--- src/rtl/io_port_fifo.sv ---
// Memory-mapped I/O port: CPU write FIFO drained over valid/ready, single-word input holding register, status word.
// Optional sticky overflow flag in status bit 12 is enabled by defining IO_OVERFLOW_FLAG_EN.
module io_port_fifo #(
  parameter int DATA_W = 16,
  parameter int DEPTH  = 4
) (
  input  logic              clock,
  input  logic              reset,
  input  logic              cpu_wr,
  input  logic [DATA_W-1:0] cpu_wr_data,
  input  logic              cpu_rd,
  input  logic              cpu_rd_sel,
  output logic [DATA_W-1:0] cpu_rd_data,
  output logic [DATA_W-1:0] ext_out_data,
  output logic              ext_out_valid,
  input  logic              ext_out_ready,
  input  logic [DATA_W-1:0] ext_in_data,
  input  logic              ext_in_valid,
  output logic              ext_in_ready,
  output logic              out_full,
  output logic              in_avail
);

  localparam int AW = $clog2(DEPTH);
  localparam logic [AW-1:0] PTR_ONE  = AW'(1);
  localparam logic [AW:0]   CNT_ONE  = (AW+1)'(1);
  localparam logic [AW:0]   CNT_FULL = (AW+1)'(DEPTH);

  logic [DATA_W-1:0] mem_q [DEPTH];
  logic [AW-1:0]     wr_ptr_q, wr_ptr_d, rd_ptr_q, rd_ptr_d;
  logic [AW:0]       count_q, count_d;
  logic [DATA_W-1:0] hold_q, hold_d;
  logic              in_avail_q, in_avail_d;
  logic              push_s, pop_s, load_s, consume_s, full_s, ovf_s;
  logic [3:0]        cnt4_s;
  logic [DATA_W-1:0] status_s;

  // Handshake decode; a status read never consumes the holding register.
  always_comb begin
    full_s    = (count_q == CNT_FULL);
    pop_s     = (count_q != {(AW+1){1'b0}}) && ext_out_ready;
    push_s    = cpu_wr && (!full_s || pop_s);
    consume_s = cpu_rd && !cpu_rd_sel && in_avail_q;
    load_s    = ext_in_valid && (!in_avail_q || consume_s);
  end

  // Next-state for FIFO pointers/count and the input holding register.
  always_comb begin
    wr_ptr_d   = push_s ? (wr_ptr_q + PTR_ONE) : wr_ptr_q;
    rd_ptr_d   = pop_s  ? (rd_ptr_q + PTR_ONE) : rd_ptr_q;
    case ({push_s, pop_s})
      2'b10:   count_d = count_q + CNT_ONE;
      2'b01:   count_d = count_q - CNT_ONE;
      default: count_d = count_q;
    endcase
    if (load_s) begin
      hold_d     = ext_in_data;
      in_avail_d = 1'b1;
    end else if (consume_s) begin
      hold_d     = hold_q;
      in_avail_d = 1'b0;
    end else begin
      hold_d     = hold_q;
      in_avail_d = in_avail_q;
    end
  end

  // Control state with synchronous active-low reset.
  always_ff @(posedge clock) begin
    if (!reset) begin
      wr_ptr_q   <= {AW{1'b0}};
      rd_ptr_q   <= {AW{1'b0}};
      count_q    <= {(AW+1){1'b0}};
      hold_q     <= {DATA_W{1'b0}};
      in_avail_q <= 1'b0;
    end else begin
      wr_ptr_q   <= wr_ptr_d;
      rd_ptr_q   <= rd_ptr_d;
      count_q    <= count_d;
      hold_q     <= hold_d;
      in_avail_q <= in_avail_d;
    end
  end

  // FIFO storage; contents are don't-care until a pointer references them.
  always_ff @(posedge clock) begin
    if (reset && push_s) begin
      mem_q[wr_ptr_q] <= cpu_wr_data;
    end
  end

`ifdef IO_OVERFLOW_FLAG_EN
  logic ovf_q, ovf_d, drop_s;

  // Sticky drop flag; a drop in the same cycle as a status read wins over the clear.
  always_comb begin
    drop_s = cpu_wr && full_s && !pop_s;
    if (drop_s) begin
      ovf_d = 1'b1;
    end else if (cpu_rd && cpu_rd_sel) begin
      ovf_d = 1'b0;
    end else begin
      ovf_d = ovf_q;
    end
  end

  // Overflow flag register.
  always_ff @(posedge clock) begin
    if (!reset) begin
      ovf_q <= 1'b0;
    end else begin
      ovf_q <= ovf_d;
    end
  end

  assign ovf_s = ovf_q;
`else
  assign ovf_s = 1'b0;
`endif

  // Status word and CPU read mux.
  always_comb begin
    cnt4_s   = 4'(count_q);
    status_s = {DATA_W{1'b0}};
    status_s[DATA_W-1 -: 4] = {in_avail_q, full_s, (count_q != {(AW+1){1'b0}}), ovf_s};
    status_s[3:0] = cnt4_s;
    if (cpu_rd_sel) begin
      cpu_rd_data = status_s;
    end else if (in_avail_q) begin
      cpu_rd_data = hold_q;
    end else begin
      cpu_rd_data = {DATA_W{1'b0}};
    end
  end

  assign ext_out_data  = mem_q[rd_ptr_q];
  assign ext_out_valid = (count_q != {(AW+1){1'b0}});
  assign out_full      = full_s;
  assign in_avail      = in_avail_q;
  assign ext_in_ready  = !in_avail_q || consume_s;

endmodule

--- config.mk ---
export PLATFORM = ihp-sg13g2
export DESIGN_NAME = io_port_fifo
export DESIGN_NICKNAME = d
export VERILOG_FILES = /design/src/rtl/io_port_fifo.sv
export SDC_FILE = /design/constraint.sdc
export NUM_CORES = 1
export LEC_CHECK = 0
export BUFFER_PORTS_ARGS = -buffer_cell sg13g2_buf_2
export CORE_ASPECT_RATIO = 0.75
export CORE_MARGIN = 22
export CORE_UTILIZATION = 51
export CTS_CLUSTER_DIAMETER = 150
export CTS_CLUSTER_SIZE = 6
export DETAILED_ROUTE_END_ITERATION = 16
export PLACE_DENSITY_LB_ADDON = 0.2
export SLEW_MARGIN = 20
export SYNTH_ARGS = -nofsm -noshare
export SYNTH_HDL_FRONTEND = slang
export SYNTH_SLANG_ARGS = --single-unit
--- constraint.sdc ---
create_clock -name clock -period 1.75 [get_ports clock]
set_clock_uncertainty 0.15 [all_clocks]
set_input_delay 0.0875 -clock clock [delete_from_list [all_inputs] [get_ports clock]]
set_output_delay 0.0875 -clock clock [all_outputs]
set_load 0.01 [all_outputs]
## Word level (Yosys, flattened, before mapping)

Memory sizes are Yosys's and may differ from the RTL's. A register that Yosys moved wholly into a read port is not among the register bits.
Index checks and enable logic that the tools add are counted.

- Add/subtract/negate cells: 4
- $mul: 0
- Div/mod/pow operators: 0
- $lt $le $gt $ge: 0
- Equal/unequal tests: 3
- Shift-type cells: 0
- Mux-type cells: 9
- Bitwise operators: 0
- Reduce and logical (&&, ||, !) cells: 14

Operators by type and width:

| operator | number |
|---|---|
| 2-to-1 mux 16 bit | 2 |
| logical AND 1 bit | 6 |
| case mux 3 bit (2 select lines) | 1 |
| adder 2 x 1 -> 2 bit, second input constant | 2 |
| 2-to-1 mux 1 bit | 4 |
| 2-to-1 mux 2 bit | 2 |
| nonzero test 2 bit | 2 |
| adder 3 x 1 -> 3 bit, second input constant | 1 |
| == test 3 bit, second input constant | 1 |
| zero test 1 bit | 3 |
| nonzero test 3 bit | 1 |
| subtractor 3 x 1 -> 3 bit, second input constant | 1 |
| == test 2 x 1 -> 1 bit, second input constant | 1 |
| == test 2 bit, second input constant | 1 |
| logical OR 1 bit | 2 |

- Flip-flop bits (word level): 24
- Bits in latches: 0
- Memory bits (writable): 64
- Bits in read-only memories: 0
- Bits of input ports: 39
- Output and inout port bits: 36
- Word-level logic and storage cells: 36
- Memories: 1

Memories:

| name | words | bits a word | read ports | clocked after Yosys merged registers in | wr ports | line | source |
|---|---|---|---|---|---|---|---|
| mem_q | 4 | 16 | 1 | 1 | 1 | 29 | `logic [DATA_W-1:0] mem_q [DEPTH];` |

## Logic depth before layout (Yosys ltp)

Gate-level depths: netlist (run 1).

- Depth after elaboration: 7
- Gate-level depth with buffers: 7
- Depth with buffers taken out: 4

## Least setup slack after synthesis (run 1)

Ideal clock, no wire load.

- Kind: register to register
- From: reg count_q[1]
- To: mem mem_q[3][10]
- Library setup time: 0.122 ns
- Data arrival time: 0.970 ns
- Data required time: 1.478 ns
- Path slack: 0.509 ns
- Stages on the path, launching flop included: 7
- Buffers on the path: 2
- Period minus slack after synthesis: 1.241 ns
- Path through: dfrbpq_1 -> buf_16 -> or2_2 -> nor2_2 -> nor3_2 -> buf_8 -> mux2_1

- Longest elaborated chain between the ends: 7
- Elaborated cells between the ends (all ways): 9
- Those cells by class: 1 x eq/ne; 2 x mux; 6 x reduce/logical

RTL lines:

| what | line | source |
|---|---|---|
| start, declared | 31 | `logic [AW:0] count_q, count_d;` |
| start signal, assigned | 73 | `count_q <= {(AW+1){1'b0}};` |
| start signal, assigned | 79 | `count_q <= count_d;` |
| == test 3 bit / nonzero test 3 bit (equally long branches) | 40, 41 |  |
| zero test 1 bit / logical AND 1 bit (equally long branches) | 42, 41 |  |
| logical OR 1 bit * | 42 | `push_s = cpu_wr && (!full_s \|\| pop_s);` |
| logical AND 1 bit * | 42 |  |
| logical AND 1 bit * | 87 | `if (reset && push_s) begin` |
| 2-to-1 mux 1 bit * | 87 |  |
| 2-to-1 mux 1 bit (implied by the code) * | 88 | `mem_q[wr_ptr_q] <= cpu_wr_data;` |
| end, declared | 29 |  |

Every way passes the cells marked *; elsewhere a longest branch is shown, timed or not.

## Final worst setup path (run 1)

- From: reg count_q[0]
- To: mem mem_q[2][10]

Same word-level chain as after synthesis.

==> metrics.csv, run 1 <==
stage;metric;value;unit
outcome;run_status;finished, violations left;
outcome;failing_checks;fanout limit;
global_routing;grt_antenna_before_repair;0;
logic_synthesis;synthesis.area;7670;µm²
place;weighted_congestion_at_the_end_of_routability_driven_global_placement;0.547;
global_routing;vias_in_the_first_global_route;3349;
power_and_ir_drop;leakage_power_total;341;nW
sta;fin_ws;0.173;ns
logic_synthesis;sequential_element_share_of_the_synthesized_area;57.5;%
die;placeableCoreArea;14400;µm²
detailed_routing;metal4WireLength;213;µm
place;dpl_cell_area;8870;µm²
detailed_routing;first_pass_iters;4;
detailed_routing;detail_route.wirelength;14000;µm
place;place_worst_setup_slack;0.180;ns
detailed_routing;wl_metal3;6560;µm
logic_synthesis;synth_cell_types;31;
sta;drv_fanout;1;
global_routing;grt_overflow_total;0;
clock_tree;cts_resized;0;
final_layout;final_nets;589;
clock_tree;path_clk_slew;0.03;ns
final_layout;number_of_antenna_cells_inserted;0;
sta;rsz_0062_raised_after_global_routing;no;
logic_synthesis;yosysTopAreaCellShare;57.5;%
setup_path;critical_path.startpoint_type;flop;
logic_synthesis;synth_ff_type;dfrbpq_1;
detailed_routing;drt-initial-drc-count;141;
clock_tree;number_of_buffers_created_by_cts;17;
die;design.portCount;75;
final_layout;final_design_area_no_fill;10300;µm²
die;initial_core_util;53.3;%
setup_path;arrival;1.60;ns
place;dp_cells;489;
sta;timing.fmax;634;MHz
min_path;hold_path.class;in -> reg;
detailed_routing;wl_per_cell;25.2;µm
place;dpl.hpwl;10200;µm
run;drv_cap;0;
detailed_routing;wire_length_the_detailed_router_placed_on_metal2;7200;µm
logic_synthesis;synthMuxAreaShare;23.2;%
logic_synthesis;post_synth_inst_count;322;
die;floorplan.die.height;150;µm
sta;slew_viol_final;0;
logic_synthesis;synth-xor-area-share;0.757;%
clock_tree;clk_latency;0.29;ns
sta;timing.setup.tns;0;ns
setup_path;worstPathRequired;1.77;ns
logic_synthesis;synthSimpleGateAreaFrac;9.72;%
logic_synthesis;synth_seq_cells;90;
sta;endpoints_failing_setup;0;
global_routing;grt_first_pass_wirelength;22200;µm
clock_tree;ctsRootBufferMaster;buf_8;
power_and_ir_drop;pwr_density_cell;602;nW/µm²
final_layout;fillCellCount;605;
die;floorplan.rows;27;
final_layout;final_layout_size_suffix_gt1_share;19.5;%
logic_synthesis;syn_area_per_cell;23.8;µm²
logic_synthesis;share_of_the_synthesized_area_in_compound_gates_ao_oa_aoi_oai;3.88;%
die;n_tap_cell;0;
die;die-area;27900;µm²
detailed_routing;ant_nets;0;
sta;finalHoldViolCount;0;
global_routing;grt_usage;7.21;%
clock_tree;tritoncts;done;
logic_synthesis;synthDominantAreaCellType;dfrbpq_1;
place;buffer_ports.inserted;74;
final_layout;syn_to_final_growth;34.8;%
clock_tree;htreeDepth;4;
detailed_routing;drt_drc_violations_left;0;
final_layout;final_cells;554;
sta;relSlewSlack;79.9;%
setup_path;kind_of_critical_path;reg -> reg;
logic_synthesis;synth_comb_area_leader;multiplexers;
clock_tree;clkSinkCount;90;
detailed_routing;via_total_after_detailed_routing;2975;
logic_synthesis;yosys_warnings;1;
setup_path;crit_path_max_fanout;8;
logic_synthesis;netlist_top_cells_area;dfrbpq_1 (57%), mux2_1 (14%), mux4_1 (7.9%);
die;dieWidth;186;µm
global_routing;grt_max_degree;17;
sta;timing.final.crit_share;90.1;%
setup_path;worstSetupEndpointType;flop;
clock_tree;clock_path_buffers;2;
power_and_ir_drop;vdd_ir_drop_max;12300;µV
sta;worstMarginPinSlew;0.503;ns
sta;post-route-min-period;1.58;ns
detailed_routing;detail_route.vias_per_cell;5.37;
==> cell families (layout without fill, tap and decap cells) <==
family / after synthesis / count (layout)
AOI/OAI and AO/OA: 32 / 32
xor gates and xnor gates: 4 / 4
buffers and inverters: 30 / 173
DFF: 90 / 90
muxes: 80 / 80
other: 1 / 90
and+or+nand+nor: 85 / 85
==> where the power goes <==
group / total, mW / internal [mW] / switching [mW]
Clock: 2.01 / 1.38 / 0.634
Combinational: 0.710 / 0.461 / 0.248
Sequential: 3.51 / 3.35 / 0.153
==> critical path, stage by stage (launching register included) <==
cell and delay [ns]:
dfrbpq_1 0.23, nand2b_2 0.15, or2_2 0.11, nand4_1 0.43, buf_4 0.23, mux2_1 0.15
==> registers in the layout, summed over array words and instances, names as in the netlist, named ones only <==
signal,cells
in_avail,1
wr_ptr_q,2
rd_ptr_q,2
count_q,3
hold_q,16
mem_q,64
==> final timing paths <==
check | to | startpoint | cells past startpoint | slack [ns]
max reg2reg | mem_q[2][10]$_DFFE_PP_ | count_q[0]$_SDFFE_PN0P_ | 5 | 0.17
min | in_avail$_SDFFE_PN0P_ | cpu_rd | 4 | 0.03
min reg2reg | hold_q[9]$_SDFFE_PN0P_ | hold_q[9]$_SDFFE_PN0P_ | 2 | 0.15
max | mem_q[2][10]$_DFFE_PP_ | count_q[0]$_SDFFE_PN0P_ | 5 | 0.17
==> area by class of cell <==
cell class	instances	area, µm²	area share (%)
Clock buffer	17	749	7.25
Tie cell	90	653	6.32
Inverter	8	43.5	0.421
Clock inverter	6	32.7	0.316
Timing Repair Buffer	142	1570	15.2
Multi-Input combinational cell	201	2880	27.9
Sequential cell	90	4410	42.6
==> metal layers <==
layer	share of wire [%]	track usage (%)
Metal4	1.5	0
Metal3	47	12.1
Metal2	52	17.3
Metal5	0	0
==> cell usage after synthesis (6+ instances only) <==
cell type / count
a21oi_1: 18
and2_1: 12
buf_1: 11
dfrbpq_1: 90
inv_1: 8
mux2_1: 58
mux2_2: 6
mux4_1: 16
nand2_1: 26
nand3_1: 19
nor2_1: 9
o21ai_1: 11
==> through the flow <==
step,util (%),power (mW),hold WS [ns]
after global placement,61.6,4.17,0.113
after detailed placement,61.6,4.19,0.121
final,71.8,6.23,0.0336
after global routing,71.8,6.44,0.0657
after CTS,71.8,6.27,0.0184
after floorplan,-,3.95,0.0240
==> placed cells by master, fill, tap and decap left out, drive strengths merged, types with 3 or more instances in the layout <==
cell type / synthesis / routed
buf: 22 / 117
dfrbpq: 90 / 90
tiehi: 1 / 90
mux2: 64 / 64
dlygate4sd3: 0 / 42
nand2: 26 / 26
nand3: 19 / 19
a21oi: 18 / 18
mux4: 16 / 16
inv: 8 / 14
and2: 12 / 12
o21ai: 11 / 11
nor2: 10 / 10
xor2: 4 / 4
nor2b: 3 / 3
nand2b: 3 / 3
nor3: 3 / 3
==> timing repair <==
action                    4_1_cts  5_1_grt
setup buffers                   0        0
hold endpoints to repair       89        0
hold buffers                   42        0
(Power assumes the default switching activity.)
==> run 2: changes to the inputs <==
--- a/config.mk
+++ b/config.mk
@@ -12,6 +12,7 @@
 export CTS_CLUSTER_DIAMETER = 150
 export CTS_CLUSTER_SIZE = 6
 export DETAILED_ROUTE_END_ITERATION = 16
+export HOLD_SLACK_MARGIN = 0.05
 export PLACE_DENSITY_LB_ADDON = 0.2
 export SLEW_MARGIN = 20
 export SYNTH_ARGS = -nofsm -noshare
==> run 2 against run 1 <==
The flow still finishes with violations (fanout limit). First-iteration DRC count grew 7.8%. Register-to-register slack worse by 0.06 ns. Global-route usage is 0.14 points higher. Via count grew 2.8%. Power increased by 0.50%. Flip-flop and latch count unchanged. Sequential share of layout area down 0.99 points. Clock power barely moved. Die area unchanged.
==> metrics.csv, run 2 (synthesis gave the netlist of run 1 again) <==
stage;metric;value;unit;change
min_path;hold-path-endpoint;hold_q[13]$_SDFFE_PN0P_;;was in_avail$_SDFFE_PN0P_
setup_path;kind_of_critical_path;reg -> reg;;unchanged
clock_tree;clock_path_buffers;2;;unchanged
min_path;worst_hold_path.num_cells;5;;was 4
detailed_routing;detail_route.vias_per_cell;5.38;;was 5.37
die;design.portCount;75;;unchanged
detailed_routing;via_total_after_detailed_routing;3059;;was 2975
clock_tree;clk_latency;0.29;ns;about the same
final_layout;syn_to_final_growth;38.0;%;was 34.8%
sta;finalHoldViolCount;0;;unchanged
global_routing;grt_max_degree;17;;unchanged
detailed_routing;wl_per_cell;25.0;µm;was 25.2 µm
detailed_routing;drt_drc_violations_left;0;;unchanged
global_routing;grt_overflow_total;0;;unchanged
setup_path;critical_path.startpoint_type;flop;;unchanged
final_layout;largest_reg_flops;64;;unchanged
sta;slew_viol_final;0;;unchanged
final_layout;fillCellCount;581;;was 605
sta;timing.fmax;610;MHz;was 634 MHz
sta;worstMarginPinSlew;0.517;ns;was 0.503 ns
detailed_routing;detail_route.wirelength;14200;µm;was 14000 µm
setup_path;arrival;1.66;ns;was 1.60 ns
power_and_ir_drop;vdd_ir_drop_max;12300;µV;about the same
global_routing;grt_first_pass_wirelength;22700;µm;was 22200 µm
place;weighted_congestion_at_the_end_of_routability_driven_global_placement;0.547;;unchanged
sta;post-route-min-period;1.64;ns;was 1.58 ns
global_routing;grt_antenna_before_repair;0;;unchanged
setup_path;timing.rr.end;mem_q[3][5]$_DFFE_PP_;;was mem_q[2][10]$_DFFE_PP_
sta;drv_fanout;1;;unchanged
place;dpl.hpwl;10200;µm;unchanged
detailed_routing;ant_nets;0;;unchanged
die;placeableCoreArea;14400;µm²;unchanged
place;buffer_ports.inserted;74;;unchanged
die;initial_core_util;53.3;%;unchanged
sta;relSlewSlack;79.4;%;was 79.9%
outcome;failing_checks;fanout limit;;unchanged
setup_path;crit_path_max_fanout;7;;was 8
outcome;run_status;finished, violations left;;unchanged
final_layout;final_nets;604;;was 589
detailed_routing;drt-initial-drc-count;152;;was 141
die;floorplan.die.height;150;µm;unchanged
sta;timing.final.crit_share;93.7;%;was 90.1%
sta;rsz_0062_raised_after_global_routing;no;;unchanged
sta;timing.setup.tns;0;ns;unchanged
clock_tree;ctsRootBufferMaster;buf_8;;unchanged
clock_tree;path_clk_slew;0.03;ns;about the same
setup_path;regToRegSetupSlack;0.11;ns;was 0.17 ns
final_layout;max_flop_register;mem_q;;unchanged
clock_tree;htreeDepth;4;;unchanged
sta;endpoints_failing_setup;0;;unchanged
clock_tree;number_of_buffers_created_by_cts;17;;unchanged
final_layout;top_flop_regs;mem_q x64, hold_q x16, count_q x3;;unchanged
clock_tree;number_of_buffers_inserted_for_hold_repair_after_clock_tree_synthesis;57;;was 42
final_layout;number_of_antenna_cells_inserted;0;;unchanged
die;floorplan.rows;27;;unchanged
global_routing;grt_usage;7.34;%;was 7.21%
clock_tree;tritoncts;done;;unchanged
final_layout;mostFrequentLayoutCells;dfrbpq_1 (90), tiehi (90), buf_2 (76);;unchanged
die;dieWidth;186;µm;unchanged
power_and_ir_drop;pwr_density_cell;591;nW/µm²;was 602 nW/µm²
setup_path;worstSetupEndpointType;flop;;unchanged
min_path;hold_path_startpoint;cpu_rd_sel;;was cpu_rd
setup_path;r2r_cells;5;;unchanged
min_path;hold_path.class;in -> reg;;unchanged
final_layout;final_layout_size_suffix_gt1_share;19.0;%;was 19.5%
setup_path;worstReg2RegStart;count_q[0]$_SDFFE_PN0P_;;unchanged
die;n_tap_cell;0;;unchanged
clock_tree;post-cts-setup-buffers;0;;unchanged
clock_tree;clkSinkCount;90;;unchanged
run;drv_cap;0;;unchanged
die;die-area;27900;µm²;unchanged
sta;hold-worst-slack;0.0883;ns;was 0.0336 ns
global_routing;vias_in_the_first_global_route;3433;;was 3349
power_and_ir_drop;leakage_power_total;332;nW;was 341 nW
clock_tree;cts_resized;0;;unchanged
setup_path;worstPathRequired;1.77;ns;about the same
detailed_routing;first_pass_iters;4;;unchanged
## run 2: final cells by class
type                       instances  area, µm²  area share (%)
clock inverter                     6       32.7           0.308
multi-input combinational        201       2880            27.2
sequential                        90       4410            41.6
tie                               90        653            6.17
clock buffer                      17        749            7.08
inverter                           8       43.5           0.411
timing repair buffer             157       1820            17.2
## run 2: critical path, stage by stage (launching register included)
cell,delay (ns)
dfrbpq_1,0.24
nand2b_2,0.15
nor2_2,0.06
nor3_2,0.31
mux2_1,0.23
dlygate4sd3_1,0.38
## run 2: metrics by stage
step | instances | instance area (µm²) | total power, mW | worst slack [ns] | utilization [%]
global route | 569 | 10600 | 6.47 | 0.0231 | 73.5
global placement | 489 | 8870 | 4.17 | 0.218 | 61.6
floorplan | 411 | 8320 | 3.95 | 0.509 | -
detailed placement | 489 | 8870 | 4.19 | 0.180 | 61.6
finish | 569 | 10600 | 6.26 | 0.111 | 73.5
CTS | 569 | 10600 | 6.30 | 0.112 | 73.5
## run 2: power breakdown
part	internal, mW	switching [mW]	total [mW]
Combinational	0.487	0.254	0.741
Clock	1.38	0.634	2.01
Sequential	3.35	0.153	3.51
Total	5.22	1.04	6.26
## run 2: worst max-delay path by stage
stage                                   endpoint  slack, ns                    start  cells past startpoint
final                      mem_q[3][5]$_DFFE_PP_       0.11  count_q[0]$_SDFFE_PN0P_                      5
after global routing      mem_q[3][14]$_DFFE_PP_       0.02  count_q[0]$_SDFFE_PN0P_                      5
after CTS                  mem_q[3][5]$_DFFE_PP_       0.11  count_q[0]$_SDFFE_PN0P_                      5
after detailed placement   mem_q[2][3]$_DFFE_PP_       0.18  count_q[0]$_SDFFE_PN0P_                      5
after global placement    mem_q[2][10]$_DFFE_PP_       0.22  count_q[0]$_SDFFE_PN0P_                      5
after floorplan           mem_q[3][10]$_DFFE_PP_       0.51  count_q[1]$_SDFFE_PN0P_                      6
## run 2: routing by layer
layer | routed length [µm] | track usage [%] | up-vias
Metal5 | 0 | 0 | -
Metal4 | 254 | 0 | 0
Metal3 | 6620 | 12.3 | 44
Metal2 | 7370 | 17.8 | 1381
Metal1 | - | - | 1634
==> run 3: changes to the inputs <==
==> constraint.sdc (replaced) <==
create_clock -name clock -period 1.7 [get_ports clock]
set_clock_uncertainty 0.15 [all_clocks]
set_input_delay 0.085 -clock clock [delete_from_list [all_inputs] [get_ports clock]]
set_output_delay 0.085 -clock clock [all_outputs]
set_load 0.01 [all_outputs]
==> run 3 against run 2 <==
Power increased by 2.9%. The run still ends with fanout limit unresolved. Critical path depth did not move. Routed wire length grew 0.19%. Cell count decreased by 0.18%. Via count is 0.36% lower. Largest cell class unchanged. Hold slack improved by 0.039 ns. Sequential power rose by 3%.
==> metrics.csv, run 3 (synthesis gave the netlist of run 1 again) <==
stage;metric;value;unit;change
die;floorplan.rows;27;;unchanged
die;placeableCoreArea;14400;µm²;unchanged
final_layout;largest_reg_flops;64;;unchanged
sta;rsz_0062_raised_after_global_routing;no;;unchanged
sta;drv_fanout;1;;unchanged
setup_path;kind_of_critical_path;reg -> reg;;unchanged
clock_tree;htreeDepth;4;;unchanged
die;n_tap_cell;0;;unchanged
sta;timing.final.crit_share;92.1;%;was 93.7%
power_and_ir_drop;pwr_density_cell;610;nW/µm²;was 591 nW/µm²
place;buffer_ports.inserted;74;;unchanged
sta;slew_viol_final;0;;unchanged
setup_path;crit_family;simple AND/OR/NAND/NOR gates;;unchanged
place;weighted_congestion_at_the_end_of_routability_driven_global_placement;0.547;;about the same
die;initial_core_util;53.3;%;unchanged
global_routing;vias_in_the_first_global_route;3423;;was 3433
run;drv_cap;0;;unchanged
setup_path;cpMaxStageDelayCell;dlygate4sd3_1;;unchanged
outcome;run_status;finished, violations left;;unchanged
sta;timing.fmax;639;MHz;was 610 MHz
detailed_routing;drt-initial-drc-count;130;;was 152
power_and_ir_drop;leakage_power_total;335;nW;was 332 nW
detailed_routing;detail_route.wirelength;14300;µm;was 14200 µm
global_routing;grt_antenna_before_repair;0;;unchanged
sta;endpoints_failing_setup;0;;unchanged
setup_path;path_buf_inv;1;;unchanged
detailed_routing;drt_drc_violations_left;0;;unchanged
clock_tree;post-cts-setup-buffers;0;;unchanged
detailed_routing;detail_route.vias_per_cell;5.37;;was 5.38
sta;post-route-min-period;1.57;ns;was 1.64 ns
clock_tree;number_of_buffers_inserted_for_hold_repair_after_clock_tree_synthesis;55;;was 57
detailed_routing;wl_per_cell;25.1;µm;was 25.0 µm
final_layout;mostFrequentLayoutCells;dfrbpq_1 (90), tiehi (90), buf_2 (78);;was dfrbpq_1 (90), tiehi (90), buf_2 (76)
sta;finalHoldViolCount;0;;unchanged
setup_path;critical_path.startpoint_type;flop;;unchanged
outcome;failing_checks;fanout limit;;unchanged
global_routing;grt_max_degree;17;;unchanged
die;floorplan.die.height;150;µm;unchanged
die;design.portCount;75;;unchanged
detailed_routing;first_pass_iters;4;;unchanged
final_layout;max_flop_register;mem_q;;unchanged
clock_tree;number_of_buffers_created_by_cts;17;;unchanged
min_path;hold_path.class;in -> reg;;unchanged
setup_path;worstPathCellList;nand2b_2 -> nor2_2 -> nor3_2 -> mux2_1 -> dlygate4sd3_1;;unchanged
clock_tree;ctsRootBufferMaster;buf_8;;unchanged
clock_tree;clk_latency;0.29;ns;about the same
clock_tree;tritoncts;done;;unchanged
global_routing;grt_first_pass_wirelength;22900;µm;was 22700 µm
final_layout;syn_to_final_growth;37.6;%;was 38.0%
setup_path;arrival;1.59;ns;was 1.66 ns
setup_path;worstSetupEndpointType;flop;;unchanged
final_layout;top_flop_regs;mem_q x64, hold_q x16, count_q x3;;unchanged
clock_tree;path_clk_slew;0.03;ns;about the same
setup_path;crit_path_max_incr_delay;0.38;ns;about the same
final_layout;final_nets;603;;was 604
sta;relSlewSlack;83.4;%;was 79.4%
global_routing;grt_usage;7.35;%;was 7.34%
final_layout;number_of_antenna_cells_inserted;0;;unchanged
sta;timing.setup.tns;0;ns;unchanged
final_layout;final_layout_size_suffix_gt1_share;19.0;%;about the same
die;dieWidth;186;µm;unchanged
power_and_ir_drop;report.power.total;6.44;mW;was 6.26 mW
setup_path;worstPathRequired;1.73;ns;was 1.77 ns
clock_tree;clkSinkCount;90;;unchanged
global_routing;grt_overflow_total;0;;unchanged
detailed_routing;via_total_after_detailed_routing;3048;;was 3059
clock_tree;cts_resized;0;;unchanged
setup_path;crit_path_max_fanout;7;;unchanged
clock_tree;clock_path_buffers;2;;unchanged
sta;worstMarginPinSlew;0.416;ns;was 0.517 ns
place;dpl.hpwl;10300;µm;was 10200 µm
die;die-area;27900;µm²;unchanged
detailed_routing;ant_nets;0;;unchanged
power_and_ir_drop;vdd_ir_drop_max;6620;µV;was 12300 µV
-- run 3: tightest hold or removal path, delay by kind of cell --
| family | cells | cell delay (ns) |
|---|---|---|
| buffers and inverters | 1 | 0.05 |
| and+or+nand+nor | 2 | 0.14 |
| AOI/OAI and AO/OA | 2 | 0.25 |
-- run 3: cell type report --
| class | instances | area, µm² |
|---|---|---|
| sequential | 90 | 4410 |
| multi-input combinational | 201 | 2880 |
| fill | 573 | 3850 |
| clock inverter | 6 | 32.7 |
| clock buffer | 17 | 749 |
| inverter | 8 | 43.5 |
| tie | 90 | 653 |
| timing repair buffer | 156 | 1780 |
-- run 3: metal layers --
layer	track usage [%]	wire, µm	share of wire (%)	vias to the layer above
Metal3	11.8	6370	45	45
Metal1	-	-	-	1626
Metal4	0	181	1.3	0
Metal2	18.4	7720	54	1377
Metal5	0	0	0	-
-- run 3: per-stage QoR --
stage	instances	worst slack, ns	area (µm²)	utilization, %	hold slack [ns]
after floorplan	411	0.459	8320	-	0.0215
after global routing	568	0.0434	10600	73.3	0.151
after CTS	568	0.135	10600	73.3	0.0944
final	568	0.134	10600	73.3	0.127
after detailed placement	490	0.164	8870	61.6	0.118
after global placement	490	0.208	8870	61.6	0.113
-- run 3: report_power, final --
part	internal [mW]	switching, mW
sequential	3.45	0.162
combinational	0.495	0.262
clock	1.42	0.649
total	5.37	1.07
-- run 3: final timing paths --
kind	startpoint	depth (start not counted)	endpoint	slack (ns)
max	count_q[0]$_SDFFE_PN0P_	5	mem_q[3][5]$_DFFE_PP_	0.13
min reg2reg	hold_q[7]$_SDFFE_PN0P_	2	hold_q[7]$_SDFFE_PN0P_	0.15
max reg2reg	count_q[0]$_SDFFE_PN0P_	5	mem_q[3][5]$_DFFE_PP_	0.13
min	cpu_rd	5	hold_q[13]$_SDFFE_PN0P_	0.13
